$ cat config.mk
export PLATFORM = ihp-sg13g2
export DESIGN_NAME = ext_irq_ctrl
export DESIGN_NICKNAME = d
export VERILOG_FILES = /design/src/rtl/ext_irq_ctrl_pkg.sv /design/src/rtl/ext_irq_ctrl_irq_sync_edge.sv /design/src/rtl/ext_irq_ctrl.sv
export SDC_FILE = /design/constraint.sdc
export NUM_CORES = 1
export LEC_CHECK = 0
export ABC_AREA = 1
export BUFFER_PORTS_ARGS = -buffer_cell sg13g2_buf_4
export CAP_MARGIN = 20
export CORE_MARGIN = 35
export CORE_UTILIZATION = 50
export DETAILED_ROUTE_END_ITERATION = 6
export PLACE_DENSITY = 0.78
export SKIP_LAST_GASP = 1
export SYNTH_ARGS = -nofsm -noshare
export SYNTH_HDL_FRONTEND = slang
export SYNTH_SLANG_ARGS = --single-unit
$ cat constraint.sdc
create_clock -name clk -period 2.65 [get_ports clk]
set_input_delay 0.3975 -clock clk [delete_from_list [all_inputs] [get_ports clk]]
set_output_delay 0.3975 -clock clk [all_outputs]
set_load 0.02 [all_outputs]
$ cat src/rtl/ext_irq_ctrl_pkg.sv
// Shared register offsets and FSM state encoding for the external interrupt controller.
package ext_irq_ctrl_pkg;

    localparam logic [4:0] EIC_ENABLE   = 5'h00;
    localparam logic [4:0] EIC_EDGE     = 5'h04;
    localparam logic [4:0] EIC_PENDING  = 5'h08;
    localparam logic [4:0] EIC_PRIO     = 5'h0C;
    localparam logic [4:0] EIC_CLAIM    = 5'h10;
    localparam logic [4:0] EIC_COMPLETE = 5'h14;

    localparam logic [31:0] MCAUSE_INTP_EX = 32'h8000_000B;

    typedef enum logic [1:0] {
        EIC_IDLE = 2'd0,
        EIC_REQ  = 2'd1,
        EIC_SERV = 2'd2
    } eic_state_e;

endpackage

$ cat src/rtl/ext_irq_ctrl_irq_sync_edge.sv
// Two-flop synchronizer for one asynchronous interrupt line, with rising-edge detect
// taken between the synchronized level and its one-cycle-delayed copy.
module irq_sync_edge (
    input  logic clk,
    input  logic rst_n,
    input  logic async_i,
    output logic level_o,
    output logic rise_o
);

    logic meta_q;
    logic sync_q;
    logic prev_q;

    always_ff @(posedge clk or negedge rst_n) begin
        if (!rst_n) begin
            meta_q <= 1'b0;
            sync_q <= 1'b0;
            prev_q <= 1'b0;
        end else begin
            meta_q <= async_i;
            sync_q <= meta_q;
            prev_q <= sync_q;
        end
    end

    assign level_o = sync_q;
    assign rise_o  = sync_q & ~prev_q;

endmodule

$ cat src/rtl/ext_irq_ctrl.sv
// External interrupt controller: merges NUM_SRC lines into one trap request with
// priority arbitration, claim on trap ready and software COMPLETE to end service.
//
// state | meaning
// IDLE  | nothing eligible, no request toward trap
// REQ   | ex_trap_valid_o high, irq_id_o tracks the current winner
// SERV  | winner claimed and latched in irq_id_o until a matching COMPLETE
module ext_irq_ctrl
    import ext_irq_ctrl_pkg::*;
#(
    parameter int NUM_SRC = 8,
    parameter int PRIO_W  = 2
) (
    input  logic                           clk,
    input  logic                           rst_n,
    input  logic [NUM_SRC-1:0]             irq_src_i,
    input  logic                           cfg_we_i,
    input  logic                           cfg_re_i,
    input  logic [4:0]                     cfg_addr_i,
    input  logic [31:0]                    cfg_wdata_i,
    output logic [31:0]                    cfg_rdata_o,
    output logic                           ex_trap_valid_o,
    input  logic                           ex_trap_ready_i,
    output logic [$clog2(NUM_SRC+1)-1:0]   irq_id_o
);

    localparam int IDW = $clog2(NUM_SRC + 1);
    localparam int PW  = NUM_SRC * PRIO_W;

    logic [NUM_SRC-1:0] sync_lvl;
    logic [NUM_SRC-1:0] sync_rise;
    logic [NUM_SRC-1:0] enable_q;
    logic [NUM_SRC-1:0] edge_q;
    logic [NUM_SRC-1:0] pend_q;
    logic [NUM_SRC-1:0] pend_nxt;
    logic [NUM_SRC-1:0] clr_mask;
    logic [PW-1:0]      prio_q;
    eic_state_e         state;

    logic [4:0]         addr_w;
    logic               unused_addr;
    logic               claim;
    logic               complete_hit;
    logic [IDW-1:0]     win_id;
    logic [PRIO_W-1:0]  win_prio;
    logic               any_elig;

    for (genvar g = 0; g < NUM_SRC; g++) begin : g_sync
        irq_sync_edge u_sync (
            .clk     (clk),
            .rst_n   (rst_n),
            .async_i (irq_src_i[g]),
            .level_o (sync_lvl[g]),
            .rise_o  (sync_rise[g])
        );
    end

    assign addr_w      = {cfg_addr_i[4:2], 2'b00};
    assign unused_addr = ^cfg_addr_i[1:0];

    assign claim        = (state == EIC_REQ) && ex_trap_ready_i;
    assign complete_hit = (state == EIC_SERV) && cfg_we_i && (addr_w == EIC_COMPLETE) &&
                          (cfg_wdata_i == 32'(irq_id_o));

    // Edge sources: a new rise beats a same-cycle W1C or claim clear.
    always_comb begin
        clr_mask = '0;
        if (cfg_we_i && (addr_w == EIC_PENDING)) begin
            clr_mask = cfg_wdata_i[NUM_SRC-1:0];
        end
        for (int i = 0; i < NUM_SRC; i++) begin
            if (claim && (irq_id_o == IDW'(i + 1))) begin
                clr_mask[i] = 1'b1;
            end
        end
        pend_nxt = (edge_q & (sync_rise | (pend_q & ~clr_mask))) | (~edge_q & sync_lvl);
    end

    // Arbitrate on next-cycle pending so the request rises with the pending bit itself.
    always_comb begin
        win_id   = '0;
        win_prio = '0;
        for (int i = 0; i < NUM_SRC; i++) begin
            if (pend_nxt[i] && enable_q[i] && (prio_q[i*PRIO_W +: PRIO_W] > win_prio)) begin
                win_prio = prio_q[i*PRIO_W +: PRIO_W];
                win_id   = IDW'(i + 1);
            end
        end
        any_elig = (win_id != '0);
    end

    always_ff @(posedge clk or negedge rst_n) begin
        if (!rst_n) begin
            enable_q <= '0;
            edge_q   <= '0;
            prio_q   <= '0;
            pend_q   <= '0;
        end else begin
            pend_q <= pend_nxt;
            if (cfg_we_i) begin
                case (addr_w)
                    EIC_ENABLE: enable_q <= cfg_wdata_i[NUM_SRC-1:0];
                    EIC_EDGE:   edge_q   <= cfg_wdata_i[NUM_SRC-1:0];
                    EIC_PRIO:   prio_q   <= cfg_wdata_i[PW-1:0];
                    default:    ;
                endcase
            end
        end
    end

    always_ff @(posedge clk or negedge rst_n) begin
        if (!rst_n) begin
            state           <= EIC_IDLE;
            ex_trap_valid_o <= 1'b0;
            irq_id_o        <= '0;
        end else begin
            case (state)
                EIC_IDLE: begin
                    if (any_elig) begin
                        state           <= EIC_REQ;
                        ex_trap_valid_o <= 1'b1;
                        irq_id_o        <= win_id;
                    end
                end
                EIC_REQ: begin
                    if (ex_trap_ready_i) begin
                        state           <= EIC_SERV;
                        ex_trap_valid_o <= 1'b0;
                    end else if (!any_elig) begin
                        state           <= EIC_IDLE;
                        ex_trap_valid_o <= 1'b0;
                        irq_id_o        <= '0;
                    end else begin
                        irq_id_o        <= win_id;
                    end
                end
                EIC_SERV: begin
                    if (complete_hit) begin
                        state    <= EIC_IDLE;
                        irq_id_o <= '0;
                    end
                end
                default: begin
                    state           <= EIC_IDLE;
                    ex_trap_valid_o <= 1'b0;
                    irq_id_o        <= '0;
                end
            endcase
        end
    end

    always_ff @(posedge clk or negedge rst_n) begin
        if (!rst_n) begin
            cfg_rdata_o <= '0;
        end else if (cfg_re_i) begin
            case (addr_w)
                EIC_ENABLE:  cfg_rdata_o <= 32'(enable_q);
                EIC_EDGE:    cfg_rdata_o <= 32'(edge_q);
                EIC_PENDING: cfg_rdata_o <= 32'(pend_q);
                EIC_PRIO:    cfg_rdata_o <= 32'(prio_q);
                EIC_CLAIM:   cfg_rdata_o <= (state == EIC_SERV) ? 32'(irq_id_o) : 32'd0;
                default:     cfg_rdata_o <= 32'd0;
            endcase
        end
    end

endmodule

==> metrics.json <==
{
  "regToRegSetupSlack": {"value": -320, "unit": "ps"},
  "diodes": {"value": 0},
  "worst-slew-pin-transition": {"value": 373.6, "unit": "ps"},
  "place.gp.congestion": {"value": 0.5290},
  "synth_cell_type_count": {"value": 26},
  "yosys-top-cells-area": {"value": "sg13g2_dfrbpq_1 (56%), sg13g2_nand2_1 (9.1%), sg13g2_o21ai_1 (5.6%)"},
  "max_cap_violations": {"value": 0},
  "p_leak": {"value": 0.3389, "unit": "uW"},
  "cp_top_family": {"value": "simple AND/OR/NAND/NOR gates"},
  "status": {"value": "finished with violations"},
  "ff_latch_area": {"value": 4264, "unit": "um2"},
  "synth_flop_cell": {"value": "sg13g2_dfrbpq_1"},
  "rsz0062_at_grt": {"value": "yes"},
  "h_tree_lvls": {"value": 4},
  "hold_depth": {"value": 1},
  "setup_viol_count_final": {"value": 7},
  "switchingPower": {"value": 718.0, "unit": "uW"},
  "detail_route.wl_per_cell": {"value": 27.41, "unit": "um"},
  "worst_setup_path_start_kind": {"value": "flip-flop"},
  "stdcell_area": {"value": 10060, "unit": "um2"},
  "portBuffers": {"value": 68},
  "cp_common_cell": {"value": "sg13g2_nand2_2"},
  "final.setup_skew": {"value": 3.109, "unit": "ps"},
  "post-route-min-period": {"value": 2974, "unit": "ps"},
  "post-route-period-util": {"value": 1.122},
  "leading_area_contributor_after_synthesis": {"value": "sg13g2_dfrbpq_1"},
  "slowest_delay": {"value": 200, "unit": "ps"},
  "power.sequential.fraction": {"value": 0.599},
  "finish.net_count": {"value": 752},
  "p_clk_frac": {"value": 0.240},
  "cp.depth": {"value": 33},
  "cts_sinks": {"value": 87},
  "fp.dieW": {"value": 193.1, "unit": "um"},
  "number_of_buffers_created_by_cts": {"value": 17},
  "synth_comb_area_leader": {"value": "simple AND/OR/NAND/NOR gates"},
  "clock-root-buffer": {"value": "sg13g2_buf_4"},
  "slowest_stage_cell_crit_path": {"value": "sg13g2_a221oi_1"},
  "hold_viol": {"value": 0},
  "first_pass_iters": {"value": 5},
  "netlist_area": {"value": 7579, "unit": "um2"},
  "syn2layout_area_growth": {"value": 32.70, "unit": "%"},
  "die_height": {"value": 193.1, "unit": "um"},
  "remaining_drc_errors": {"value": 0},
  "rows": {"value": 31},
  "path_class": {"value": "reg -> reg"},
  "pins_over_their_fanout_limit": {"value": 1},
  "dr.first_iter.drc_count": {"value": 299},
  "antenna_violating_nets_post_route": {"value": 0},
  "post_synth_xor_area_fraction": {"value": 0.001915},
  "antenna_found_initial": {"value": 0},
  "n_tap_cell": {"value": 0},
  "critical_path_arrival": {"value": 3180, "unit": "ps"},
  "first_global_vias": {"value": 4129},
  "clockBufferDepth": {"value": 2},
  "overflow": {"value": 0},
  "synth.area.mux_share": {"value": 0.009577},
  "yosys_warnings": {"value": 1},
  "die_outline_area": {"value": 37290, "unit": "um2"},
  "maxSlewHeadroom": {"value": 0.8510},
  "placement.cell_area": {"value": 9119, "unit": "um2"},
  "synth_simple_gate_area_frac": {"value": 0.2428},
  "grt_first_pass_wirelength": {"value": 29170, "unit": "um"},
  "p_int": {"value": 2634, "unit": "uW"},
  "core_region_area": {"value": 14400, "unit": "um2"},
  "reg2reg_depth": {"value": 33},
  "worst_ir_drop_vdd": {"value": 4546, "unit": "uV"},
  "worst-path-buf-inv": {"value": 5},
  "timing.critical_path.fanout_max": {"value": 8},
  "post_drt_via_cell_ratio": {"value": 5.961},
  "global_route.usage.total": {"value": 0.07076},
  "clock_edge_transition_at_the_registers_on_the_reported_setup_and_hold_paths": {"value": 40, "unit": "ps"},
  "timing.final.ws_setup": {"value": -324.0, "unit": "ps"},
  "max_clock_freq": {"value": 336.2, "unit": "MHz"},
  "power_frac_comb": {"value": 0.161},
  "totalWireLength": {"value": 19430, "unit": "um"},
  "synth.most_common_cell": {"value": "sg13g2_nand2_1"},
  "yosys.area.top_type_share": {"value": 0.5624},
  "syn-instance-count": {"value": 479},
  "routed-via-count": {"value": 4226},
  "synthTopCellsByCount": {"value": "sg13g2_nand2_1 (95), sg13g2_dfrbpq_1 (87), sg13g2_inv_1 (54), sg13g2_o21ai_1 (47), sg13g2_nand3_1 (36)"},
  "nFillCells": {"value": 674},
  "io_pins": {"value": 87},
  "synth.ff_latch_count": {"value": 87},
  "dp.cells": {"value": 623},
  "synth_compound_gate_area_share": {"value": 0.1173},
  "worstPathRequired": {"value": 2850, "unit": "ps"},
  "synth_sequential_area_ratio": {"value": 0.5624},
  "switching_share": {"value": 0.2142},
  "synth_area_per_cell": {"value": 15.82, "unit": "um2"},
  "hp-class": {"value": "in -> reg"},
  "post-dp-hpwl": {"value": 14730, "unit": "um"},
  "pin_count_of_the_biggest_net_entering_global_routing": {"value": 17},
  "multiInputGateArea": {"value": 2869, "unit": "um2"},
  "failed_checks": {"value": "fanout limit, setup timing"},
  "drive_gt1_frac": {"value": 0.1876},
  "holdWs": {"value": 146.9, "unit": "ps"},
  "cts_tree": {"value": "done"},
  "totalPowerFinal": {"value": 3353, "unit": "uW"},
  "cp-end-kind": {"value": "flip-flop"},
  "power.density": {"value": 333.4, "unit": "nW/um2"},
  "stdcell_count": {"value": 709},
  "insertion_delay": {"value": 340, "unit": "ps"},
  "final_report_max_slew_violation_count": {"value": 0},
  "start_util": {"value": 0.5263}
}
final cells by class:
cell class              instances  share of cell area
clock buffers                  17             0.03897
clock inverters                 9            0.004871
inverters                      58             0.03247
multi-input cells             310              0.2852
flip-flops and latches         87              0.4240
tie cells                      16             0.01155
repair buffers                212              0.2030
worst paths after layout:
kind                                                         from                                  to
worst max register to register               state[1]$_DFFE_PN0P_             irq_id_o[1]$_DFFE_PN0P_
min in group asynchronous                                   rst_n               edge_q[6]$_DFFE_PN0P_
max in group asynchronous                                   rst_n                 pend_q[0]$_DFF_PN0_
worst max-delay path                         state[1]$_DFFE_PN0P_             irq_id_o[1]$_DFFE_PN0P_
worst min register to register  g_sync[1].u_sync.meta_q$_DFF_PN0_  g_sync[1].u_sync.level_o$_DFF_PN0_
worst min-delay path                                 irq_src_i[4]   g_sync[4].u_sync.meta_q$_DFF_PN0_
worst reg2reg max path: cells and delay by family, from the launching register on:
kind / cells / stage delay (ps)
compound gates: 3 / 440
buf+inv: 5 / 300
flops: 1 / 190
simple gates: 25 / 1870
registers in the layout, indices dropped and copies added, names as in the netlist:
register               flops
ex_trap_valid_o            1
state                      2
g_sync.u_sync.meta_q       8
g_sync.u_sync.level_o      8
prio_q                    16
edge_q                     8
pend_q                     8
irq_id_o                   4
cfg_rdata_o               16
enable_q                   8
g_sync.u_sync.prev_q       8
stage by stage:
step                        util  TNS (ps)  setup WS, ps
after floorplan                -    -492.0        -109.8
after global placement    0.6333     -2033        -356.5
after detailed placement  0.6333     -2615        -459.2
after CTS                 0.6986    -786.3        -142.4
after global routing      0.6985     -3719        -580.1
final                     0.6985     -2039        -324.0
layout by cell type, fill, tap and decap left out, types with 2 or more instances in the layout:
cell type	synthesis	routed
sg13g2_a21oi_1	17	16
sg13g2_buf_8	0	16
sg13g2_a221oi_1	6	6
sg13g2_nor4_1	10	10
sg13g2_buf_4	0	70
sg13g2_tielo	1	16
sg13g2_dfrbpq_1	87	86
sg13g2_nor2b_2	2	2
sg13g2_nor3_1	7	7
sg13g2_o21ai_1	47	47
sg13g2_nand4_1	8	8
sg13g2_inv_2	3	3
sg13g2_inv_1	54	63
sg13g2_nand2_2	20	30
sg13g2_nor2_2	2	5
sg13g2_nand2_1	95	85
sg13g2_nand3_1	36	36
sg13g2_nand2b_1	4	4
sg13g2_a21oi_2	1	2
sg13g2_nor3_2	2	2
sg13g2_buf_1	23	142
sg13g2_nor2_1	23	20
sg13g2_mux2_1	4	4
sg13g2_a21o_1	6	6
sg13g2_a22oi_1	12	12
sg13g2_nor2b_1	7	7
logic make-up (layout without fill, tap and decap cells):
| logic type | Yosys count | count (layout) |
|---|---|---|
| AO/OA/AOI/OAI | 89 | 89 |
| XOR/XNOR | 1 | 1 |
| buffers and inverters | 81 | 296 |
| flip-flops | 87 | 87 |
| multiplexers | 4 | 4 |
| other | 1 | 16 |
| AND/OR/NAND/NOR | 216 | 216 |
metal layers:
| layer | up-vias | wire length [um] | track usage |
|---|---|---|---|
| Metal5 | - | 36 | 0 |
| Metal2 | 1883 | 9811 | 0.1748 |
| Metal1 | 2109 | - | - |
| Metal4 | 4 | 1494 | 0.006369 |
| Metal3 | 230 | 8088 | 0.1093 |
power groups by stage:
stage,registers [uW],clock network [uW],logic (uW)
after global placement,2020,0,446
after floorplan,2000,0,255
final,2010,803,540
after CTS,2010,816,515
after detailed placement,2020,0,456
after global routing,2020,868,593
what timing repair did:
| action | in CTS | in global routing |
|---|---|---|
| pin swaps | 14 | 14 |
| endpoints found under the setup margin | 6 | 7 |
| hold buffers | 0 | 0 |
| resized for setup | 7 | 8 |
| setup buffers | 65 | 3 |
Power figures use the tool's default switching activity.
